==> src/rtl/imem_pkg.sv <==
//==============================================================================
// Module      : imem_pkg
// Description : Shared types, default sizes and parity helper for the
//               pipelined instruction memory.
// Revision    : 1.0 - initial release
//==============================================================================
`default_nettype none

package imem_pkg;

    localparam int c_imem_data_w    = 16;
    localparam int c_imem_addr_w    = 8;
    localparam int c_imem_par_max_w = 64;

    typedef enum logic [0:0] {
        IMEM_CLEAR = 1'b0,
        IMEM_RUN   = 1'b1
    } imem_state_t;

    // Even parity: the returned bit makes the total count of ones even.
    // Callers zero-extend narrower words, which leaves the XOR unchanged.
    function automatic logic imem_parity(input logic [c_imem_par_max_w-1:0] d);
        return ^d;
    endfunction

endpackage

`default_nettype wire

==> src/rtl/imem_ram_array.sv <==
//==============================================================================
// Module      : imem_ram_array
// Description : Simple dual-port RAM, one write port and one registered read
//               port. No reset on contents or read register.
// Revision    : 1.0 - initial release
//==============================================================================
`default_nettype none

module imem_ram_array #(
    parameter int WIDTH  = 16,
    parameter int ADDR_W = 8
) (
    input  logic              clk,
    input  logic              we,
    input  logic [ADDR_W-1:0] waddr,
    input  logic [WIDTH-1:0]  wdata,
    input  logic              re,
    input  logic [ADDR_W-1:0] raddr,
    output logic [WIDTH-1:0]  rdata
);

    localparam int c_depth = 2 ** ADDR_W;

    logic [WIDTH-1:0] r_mem [c_depth];
    logic [WIDTH-1:0] r_rdata;

    // Read register only moves on a read enable, so it doubles as the
    // stall-stable response holding register.
    always_ff @(posedge clk) begin
        if (we) begin
            r_mem[waddr] <= wdata;
        end
        if (re) begin
            r_rdata <= r_mem[raddr];
        end
    end

    assign rdata = r_rdata;

endmodule

`default_nettype wire

==> src/rtl/instr_mem_pipelined.sv <==
//==============================================================================
// Module      : instr_mem_pipelined
// Description : Instruction memory with load port, pipelined fetch port
//               (latency 1, stall-safe) and post-reset clear sequencer.
//               Optional stored parity: define INSTR_MEM_PARITY_EN.
// Revision    : 1.0 - initial release
//==============================================================================
`default_nettype none

module instr_mem_pipelined
    import imem_pkg::*;
#(
    parameter int                 DATA_W   = c_imem_data_w,
    parameter int                 ADDR_W   = c_imem_addr_w,
    parameter logic [DATA_W-1:0]  NOP_WORD = '0
) (
    input  logic              clk,
    input  logic              reset,
    input  logic              load_valid,
    output logic              load_ready,
    input  logic [ADDR_W-1:0] load_addr,
    input  logic [DATA_W-1:0] load_data,
    input  logic              fetch_req_valid,
    output logic              fetch_req_ready,
    input  logic [ADDR_W-1:0] fetch_addr,
    output logic              fetch_rsp_valid,
    input  logic              fetch_rsp_ready,
    output logic [DATA_W-1:0] fetch_rsp_data,
    output logic [ADDR_W-1:0] fetch_rsp_addr,
    output logic              init_done,
    output logic              parity_err
);

`ifdef INSTR_MEM_PARITY_EN
    localparam int c_store_w = DATA_W + 1;
`else
    localparam int c_store_w = DATA_W;
`endif

    localparam logic [ADDR_W-1:0] c_last_addr = '1;

    imem_state_t       r_state;
    logic [ADDR_W-1:0] r_clear_ptr;
    logic              r_rsp_valid;
    logic [ADDR_W-1:0] r_rsp_addr;
    logic              r_rsp_from_ram;
    logic [DATA_W-1:0] r_hold_data;

    logic                 w_run;
    logic                 w_load_acc;
    logic                 w_fetch_acc;
    logic                 w_bypass;
    logic                 w_we;
    logic [ADDR_W-1:0]    w_waddr;
    logic [DATA_W-1:0]    w_wdata;
    logic [c_store_w-1:0] w_wstore;
    logic [c_store_w-1:0] w_rstore;

    assign w_run           = (r_state == IMEM_RUN);
    assign load_ready      = w_run;
    assign init_done       = w_run;
    assign fetch_req_ready = w_run & (~r_rsp_valid | fetch_rsp_ready);

    assign w_load_acc  = load_valid & load_ready;
    assign w_fetch_acc = fetch_req_valid & fetch_req_ready;
    assign w_bypass    = w_load_acc & w_fetch_acc & (load_addr == fetch_addr);

    // Clear owns the write port until the last word is written.
    assign w_we    = ~w_run | w_load_acc;
    assign w_waddr = w_run ? load_addr : r_clear_ptr;
    assign w_wdata = w_run ? load_data : NOP_WORD;

`ifdef INSTR_MEM_PARITY_EN
    assign w_wstore = {imem_parity(c_imem_par_max_w'(w_wdata)), w_wdata};
`else
    assign w_wstore = w_wdata;
`endif

    imem_ram_array #(
        .WIDTH  (c_store_w),
        .ADDR_W (ADDR_W)
    ) u_ram (
        .clk   (clk),
        .we    (w_we),
        .waddr (w_waddr),
        .wdata (w_wstore),
        .re    (w_fetch_acc & ~w_bypass),
        .raddr (fetch_addr),
        .rdata (w_rstore)
    );

    always_ff @(posedge clk or negedge reset) begin
        if (!reset) begin
            r_state        <= IMEM_CLEAR;
            r_clear_ptr    <= '0;
            r_rsp_valid    <= 1'b0;
            r_rsp_addr     <= '0;
            r_rsp_from_ram <= 1'b0;
            r_hold_data    <= '0;
        end else begin
            case (r_state)
                IMEM_CLEAR: begin
                    r_clear_ptr <= r_clear_ptr + ADDR_W'(1);
                    if (r_clear_ptr == c_last_addr) begin
                        r_state <= IMEM_RUN;
                    end
                end
                IMEM_RUN: r_state <= IMEM_RUN;
                default:  r_state <= IMEM_CLEAR;
            endcase

            // Bypassed words live in r_hold_data; RAM reads stay in the RAM register.
            if (w_fetch_acc) begin
                r_rsp_valid    <= 1'b1;
                r_rsp_addr     <= fetch_addr;
                r_rsp_from_ram <= ~w_bypass;
                if (w_bypass) begin
                    r_hold_data <= load_data;
                end
            end else if (fetch_rsp_ready) begin
                r_rsp_valid <= 1'b0;
            end
        end
    end

    assign fetch_rsp_valid = r_rsp_valid;
    assign fetch_rsp_addr  = r_rsp_addr;
    assign fetch_rsp_data  = r_rsp_from_ram ? w_rstore[DATA_W-1:0] : r_hold_data;

`ifdef INSTR_MEM_PARITY_EN
    assign parity_err = r_rsp_from_ram &
                        (imem_parity(c_imem_par_max_w'(w_rstore[DATA_W-1:0])) ^ w_rstore[DATA_W]);
`else
    assign parity_err = 1'b0;
`endif

endmodule

`default_nettype wire
==> config.mk <==
export PLATFORM = asap7
export DESIGN_NAME = instr_mem_pipelined
export DESIGN_NICKNAME = d
export VERILOG_FILES = /design/src/rtl/imem_pkg.sv /design/src/rtl/imem_ram_array.sv /design/src/rtl/instr_mem_pipelined.sv
export SDC_FILE = /design/constraint.sdc
export NUM_CORES = 2
export LEC_CHECK = 0
export ABC_AREA = 1
export BUFFER_PORTS_ARGS = -buffer_cell BUFx2_ASAP7_75t_R
export CORE_MARGIN = 0.75
export CORE_UTILIZATION = 35
export CORNER = TC
export DETAILED_ROUTE_END_ITERATION = 6
export PLACE_DENSITY = 0.54
export SLEW_MARGIN = 40
export SYNTH_ARGS = -nofsm -noshare
export SYNTH_HDL_FRONTEND = slang
export SYNTH_SLANG_ARGS = --single-unit
==> constraint.sdc <==
# times in ps, capacitances in fF
create_clock -name clk -period 540 [get_ports clk]
set_input_delay 27 -clock clk [delete_from_list [all_inputs] [get_ports clk]]
set_output_delay 27 -clock clk [all_outputs]
set_load 3 [all_outputs]
* Word level (Yosys, flattened, before mapping)
Memories as Yosys holds them, arrays and structs flattened. A register that Yosys moved wholly into a read port is not among the register bits.
Index checks and enable logic that the tools add are counted.
** Storage, ports and cells
- Register bits :: 35
- Bits in writable memories :: 4096
- Input port bits :: 37
- Output and inout bits :: 29
- Logic and storage cells :: 32
- Memories kept :: 1
** Operators by class
- Add/subtract/negate cells :: 1
- Eq/ne operators :: 2
- Mux-type cells :: 9
- Bitwise logic cells :: 11
- Reductions and logical operators :: 2
** Memories
- u_ram.r_mem :: words 256, bits a word 16, rd ports 1, clocked after Yosys merged registers in 1, wr ports 1, line imem_ram_array.sv:24 : logic [WIDTH-1:0] r_mem [c_depth];
** Operators with widths (count)
- $mux 16 :: 2
- $add 8x1->8 const B :: 1
- $eq 8x8->1 :: 1
- $eq 8x8->1 const B :: 1
- $mux 8 :: 1
- $and 1x1->1 :: 6
- $mux 1 :: 5
- $not 1->1 :: 3
- $or 1x1->1 :: 2
- $pmux 1 s2 :: 1
- $reduce_and 2->1 :: 1
- $reduce_bool 2->1 :: 1

* Longest topological paths before layout
- Word-level depth :: 8
- Mapped depth :: 15
- Gate-level depth less buffers :: 11

* Hierarchy
A second synthesis with hierarchy kept.
** Unflattened totals
- Cells, all modules :: 24321
- Area, all modules :: 3016.529 um^2
** By module, submodules not included
- imem_ram_array :: instances 1, cells an instance 24057, area an instance 2982.018 um^2, sequential area each 1199.059 um^2
- instr_mem_pipelined :: instances 1, cells an instance 264, area an instance 34.511 um^2, sequential area each 13.268 um^2

* Least setup slack after synthesis
Ideal clock, no wire load.
- Kind :: reg2reg
- Start :: register r_state, in the netlist init_done
- End :: memory u_ram.r_mem[65][11]
- Library setup time :: 17.5 ps
- Arrival time :: 339.9 ps
- Required time :: 522.5 ps
- Setup slack :: 182.6 ps
- Cell stages (with the launch flop) :: 11
- Path buffers :: 3
- Clock period less this slack :: 357.4 ps
- Cells stage by stage :: DFFASRHQNx1 > BUFx3 > NAND2x1 > OA21x2 > NOR2x2 > NAND2x2 > BUFx12f > NOR2x2 > BUFx3 > NOR2x1 > AO21x2
** On the way
- Cells in the longest elaborated chain, start to end :: 4
- Elaborated cells between the ends (all ways) :: 7
- Classes of those cells :: mux: 4; bitwise: 3
** Ends and longest elaborated chain
- start: declaration :: line instr_mem_pipelined.sv:42 : imem_state_t r_state;
- start signal: assignment :: line instr_mem_pipelined.sv:94 : r_state <= IMEM_CLEAR;
- start signal: assignment :: line instr_mem_pipelined.sv:105 : r_state <= IMEM_RUN;
- start signal: assignment :: line instr_mem_pipelined.sv:108 : IMEM_RUN: r_state <= IMEM_RUN;
- $and 1x1->1 / $not 1->1 (equally long branches) :: line instr_mem_pipelined.sv:64, instr_mem_pipelined.sv:69
- $or 1x1->1 :: line instr_mem_pipelined.sv:69 : assign w_we = ~w_run | w_load_acc;
- $mux 1 :: line imem_ram_array.sv:30 : if (we) begin
- $mux 1 (implied by the code) :: line imem_ram_array.sv:31 : r_mem[waddr] <= wdata;
- end: declaration :: line imem_ram_array.sv:24
Parallel ways exist; a longest one is shown, timed or not.

* Worst setup path after layout
- Start :: input port fetch_addr[0]
- End :: register u_ram.r_rdata[9], in the netlist u_ram.rdata[9], read port of u_ram.r_mem
** On the way
- Cells in the longest elaborated chain, start to end :: 4
** Ends and longest elaborated chain
- start: declaration :: line instr_mem_pipelined.sv:25 : input logic [ADDR_W-1:0] fetch_addr,
- $eq 8x8->1 :: line instr_mem_pipelined.sv:66 : assign w_bypass = w_load_acc & w_fetch_acc & (load_addr == fetch_addr);
- $and 1x1->1 :: line instr_mem_pipelined.sv:66
- $not 1->1 :: line instr_mem_pipelined.sv:87 : .re (w_fetch_acc & ~w_bypass),
- $and 1x1->1 :: line instr_mem_pipelined.sv:87
- end: declaration :: line imem_ram_array.sv:25 : logic [WIDTH-1:0] r_rdata;
Parallel ways exist; a longest one is shown, timed or not.
A chain may end at the register's enable or synchronous reset.

==> metrics.txt <==
RSZ-0062 raised after global routing no; register area 0.001212 mm^2; fin cells 23010; Final Hold Fails 0; status finished with violations; Die Width 92.55 um; first-pass GRT wire length 110.4 mm; Max Clk Rate 1.822 GHz; clk_skew 16.88 ps; CTS Root Cell BUFx24; synth unique cells 41; clock slew at reported path FFs 16 ps; crit path max-delay cell type BUFx10; largest family of logic cells by synthesized area compound AO/OA/AOI/OAI gates; # port buffers 64; vias in the first global route 164000; CTS tree built; initial core utilization 0.3515; Placed Cells 22300; Final Hold Slack 44.51 ps; Vias 193800; y dimension of the die 92.55 um; synth warn 1; largest stage delay on the critical path 64 ps; Vias/cell 8.424; Seq cells post-synth 4147; Leak 2854 nW; final WL 78.47 mm; Iteration-0 DRC Markers 3529; adder and majority gate portion of the synthesized area 0; clk buf depth 4; pins over their slew limit 0; PD cells 6332 mW/mm^2; Hold WC Path Type input port to flop; Gate Count Post-Synth 22380; crit-path cells BUFx2 > BUFx2 > BUFx2 > BUFx8 > INVx8 > BUFx10 > BUFx24 > BUFx24 > BUFx10 > BUFx24 > OA21x2 > OAI21x1 > AND3x1 > NOR2x1 > OAI21x1 > NOR2x1 > OAI21x1 > OAI21x1 > OAI21x1; H-Tree Depth 4; drt drc 0; mean post-synth cell area 0.1297 um^2; core area 0.008255 mm^2; Area Growth Syn to Fin 4.185%; multi-input logic area 0.001479 mm^2; max-cap viol count 0; fraction of layout cells with a size suffix above 1 0.1977; Setup crit start kind input port; largest vdd supply drop 5.802 mV; Setup WS post-layout -8.925 ps; fin nets 21680; crit path max fanout 63; final critical-path required period 548.9 ps; Power Total 19.14 mW; Detailed Routing Iterations Pass 1 4; RD Place Congestion 0.5745; Rows 336; Routed Antenna Nets 0; fin util 0.3662; Slew HR 0.2039; post-synthesis compound-gate area fraction 0.3200; post-synthesis xor/xnor area fraction 0.0004975; crit-path most repeated cell OAI21x1; post-synthesis sequential area ratio 0.4178; total gr overflow 0; failing checks setup timing; setup violators final 1; Filler cells 37660; critical path required time 669 ps; Simple-Gate Fraction of Synth Area 0.1893; hpwl dp 50.03 mm; largest net degree at the start of global routing 124; CP arrival 678 ps; global-route usage over all layers 0.1053; total CTS buffers 231; dpl ws -40.96 ps; Die ar. 0.008565 mm^2; drt wl/cell 3.411 um; CTS sink count 4147; Setup CP Type input port to flop; Synth Cell Area 0.002901 mm^2; Tcrit/Tclk final 1.017; # diodes 0; Skew-Pair Late Insertion Delay 155 ps; Worst-Margin Slew 254.7 ps; critical path capture point type flop; # IOs 66
[worst max-delay path: cells and delay by family]
family | cells | cell delay [ps]
buffers and inverters | 10 | 275
and+or+nand+nor | 3 | 61
AOI/OAI and AO/OA | 6 | 185
[synth_stat cells]
library cell,n,area share
NOR2x1,5140,0.15
AO21x1,4823,0.15
DFFHQNx1,4112,0.41
OAI21x1,1732,0.070
BUFx2,1477,0.037
OA21x2,1147,0.040
AO21x2,872,0.031
AOI21x1,669,0.027
INVx1,595,0.0090
BUFx3,392,0.012
OR2x2,265,0.0080
NOR2x2,222,0.011
AND2x2,159,0.0048
BUFx6f,152,0.0076
NAND2x1,107,0.0032
AND3x1,97,0.0029
OAI22x1,60,0.0030
BUFx4f,51,0.0021
AOI211x1,49,0.0030
BUFx5,43,0.0017
DFFASRHQNx1,35,0.0046
BUFx4,33,0.0012
NAND2x2,32,0.0016
NOR3x1,24,0.0013
BUFx12f,19,0.0017
AOI22x1,15,0.00075
OR3x1,10,0.00030
XOR2x2,8,0.00044
AND2x4,6,0.00030
AO22x1,6,0.00027
INVx2,6,0.00012
AND3x4,4,0.00028
INVx3,3,0.000075
NAND3x1,3,0.00017
OR4x1,2,0.000070
AND5x1,1,0.000040
AO221x1,1,0.000050
NOR3x2,1,0.00010
TIEHIx1,1,0.000015
TIELOx1,1,0.000015
XNOR2x2,1,0.000055
[layout by cell type (no fill, tap or decap), types with 99 or more instances in the layout]
master	n
OA21x2	1147
INVx1	590
NAND2x1	107
BUFx6f	286
OAI21x1	1732
BUFx10	99
BUFx3	461
AND2x2	159
BUFx2	334
DFFHQNx1	4112
AO21x2	872
OR2x2	265
BUFx24	271
AO21x1	4823
AOI21x1	669
NOR2x1	5139
NOR2x2	223
[cells by family (layout without fill, tap and decap cells)]
logic type	count (synthesis)	after routing
AND/OR/NAND/NOR	6073	6073
flip-flops	4147	4147
buffers and inverters	2771	2188
other	2	36
AO/OA/AOI/OAI	9374	9374
XOR/XNOR	9	9
[final timing paths]
kind / start / endpoint / slack, ps / depth (start not counted)
setup / recovery: fetch_addr[0] / u_ram.rdata[9]$_DFFE_PP_ / -9 / 19
hold / removal: fetch_addr[7] / u_ram.rdata[3]$_DFFE_PP_ / 45 / 8
setup reg to reg: init_done$_DFF_PN0_ / u_ram.r_mem[34][3]$_DFFE_PP_ / 21 / 13
hold reg to reg: r_clear_ptr[7]$_DFFE_PN0N_ / r_clear_ptr[7]$_DFFE_PN0N_ / 69 / 1
max in group asynchronous: reset / r_clear_ptr[2]$_DFFE_PN0N_ / 418 / 11
min in group asynchronous: reset / r_hold_data[12]$_DFFE_PN0P_ / 52 / 11
[sequential cells by signal, summed over array words and instances, names as in the netlist]
name and flops:
u_ram.r_mem 4096, r_hold_data 16, u_ram.rdata 16, fetch_rsp_addr 8, r_clear_ptr 8, fetch_rsp_valid 1, init_done 1, r_rsp_from_ram 1
[power by group]
part | switching (mW) | total [mW] | internal (mW)
Sequential | 0.00934 | 9.08 | 9.07
Clock | 3.38 | 8.51 | 5.12
Combinational | 0.939 | 1.55 | 0.608
[cell type report]
| cell class | count | share of cell area |
|---|---|---|
| Tap cell | 1179 | 0.01137 |
| Inverter | 604 | 0.008932 |
| Sequential cell | 4147 | 0.4010 |
| Tie cell | 36 | 0.0005209 |
| Timing Repair Buffer | 1163 | 0.04598 |
| Multi-Input combinational cell | 15460 | 0.4893 |
| Clock inverter | 37 | 0.001703 |
| Clock buffer | 384 | 0.04115 |
[metrics by stage]
step,TNS (ps),area [um^2]
final,-8.925,3023
after global routing,0,3023
after CTS,0,3004
after detailed placement,-106.9,2858
after global placement,-97.91,2850
after floorplan,0,2903
[metal layers]
metal  wire length, um  track usage  up-vias
M1                   -            -    72680
M2               33680       0.2645   111900
M3               38140       0.2179     8614
M4                5590      0.01727      556
M5                 914     0.008856       12
M6                   5            0        8
M7                 136     0.001484        -
[repair_timing]
item | in CTS | in global routing
hold buffers | 220 | 0
setup endpoints to repair | 0 | 3
setup buffers | 0 | 0
hold endpoints to repair | 1753 | 0
gates resized for setup | 0 | 2
Note: power is estimated with default switching activity, not from simulation.
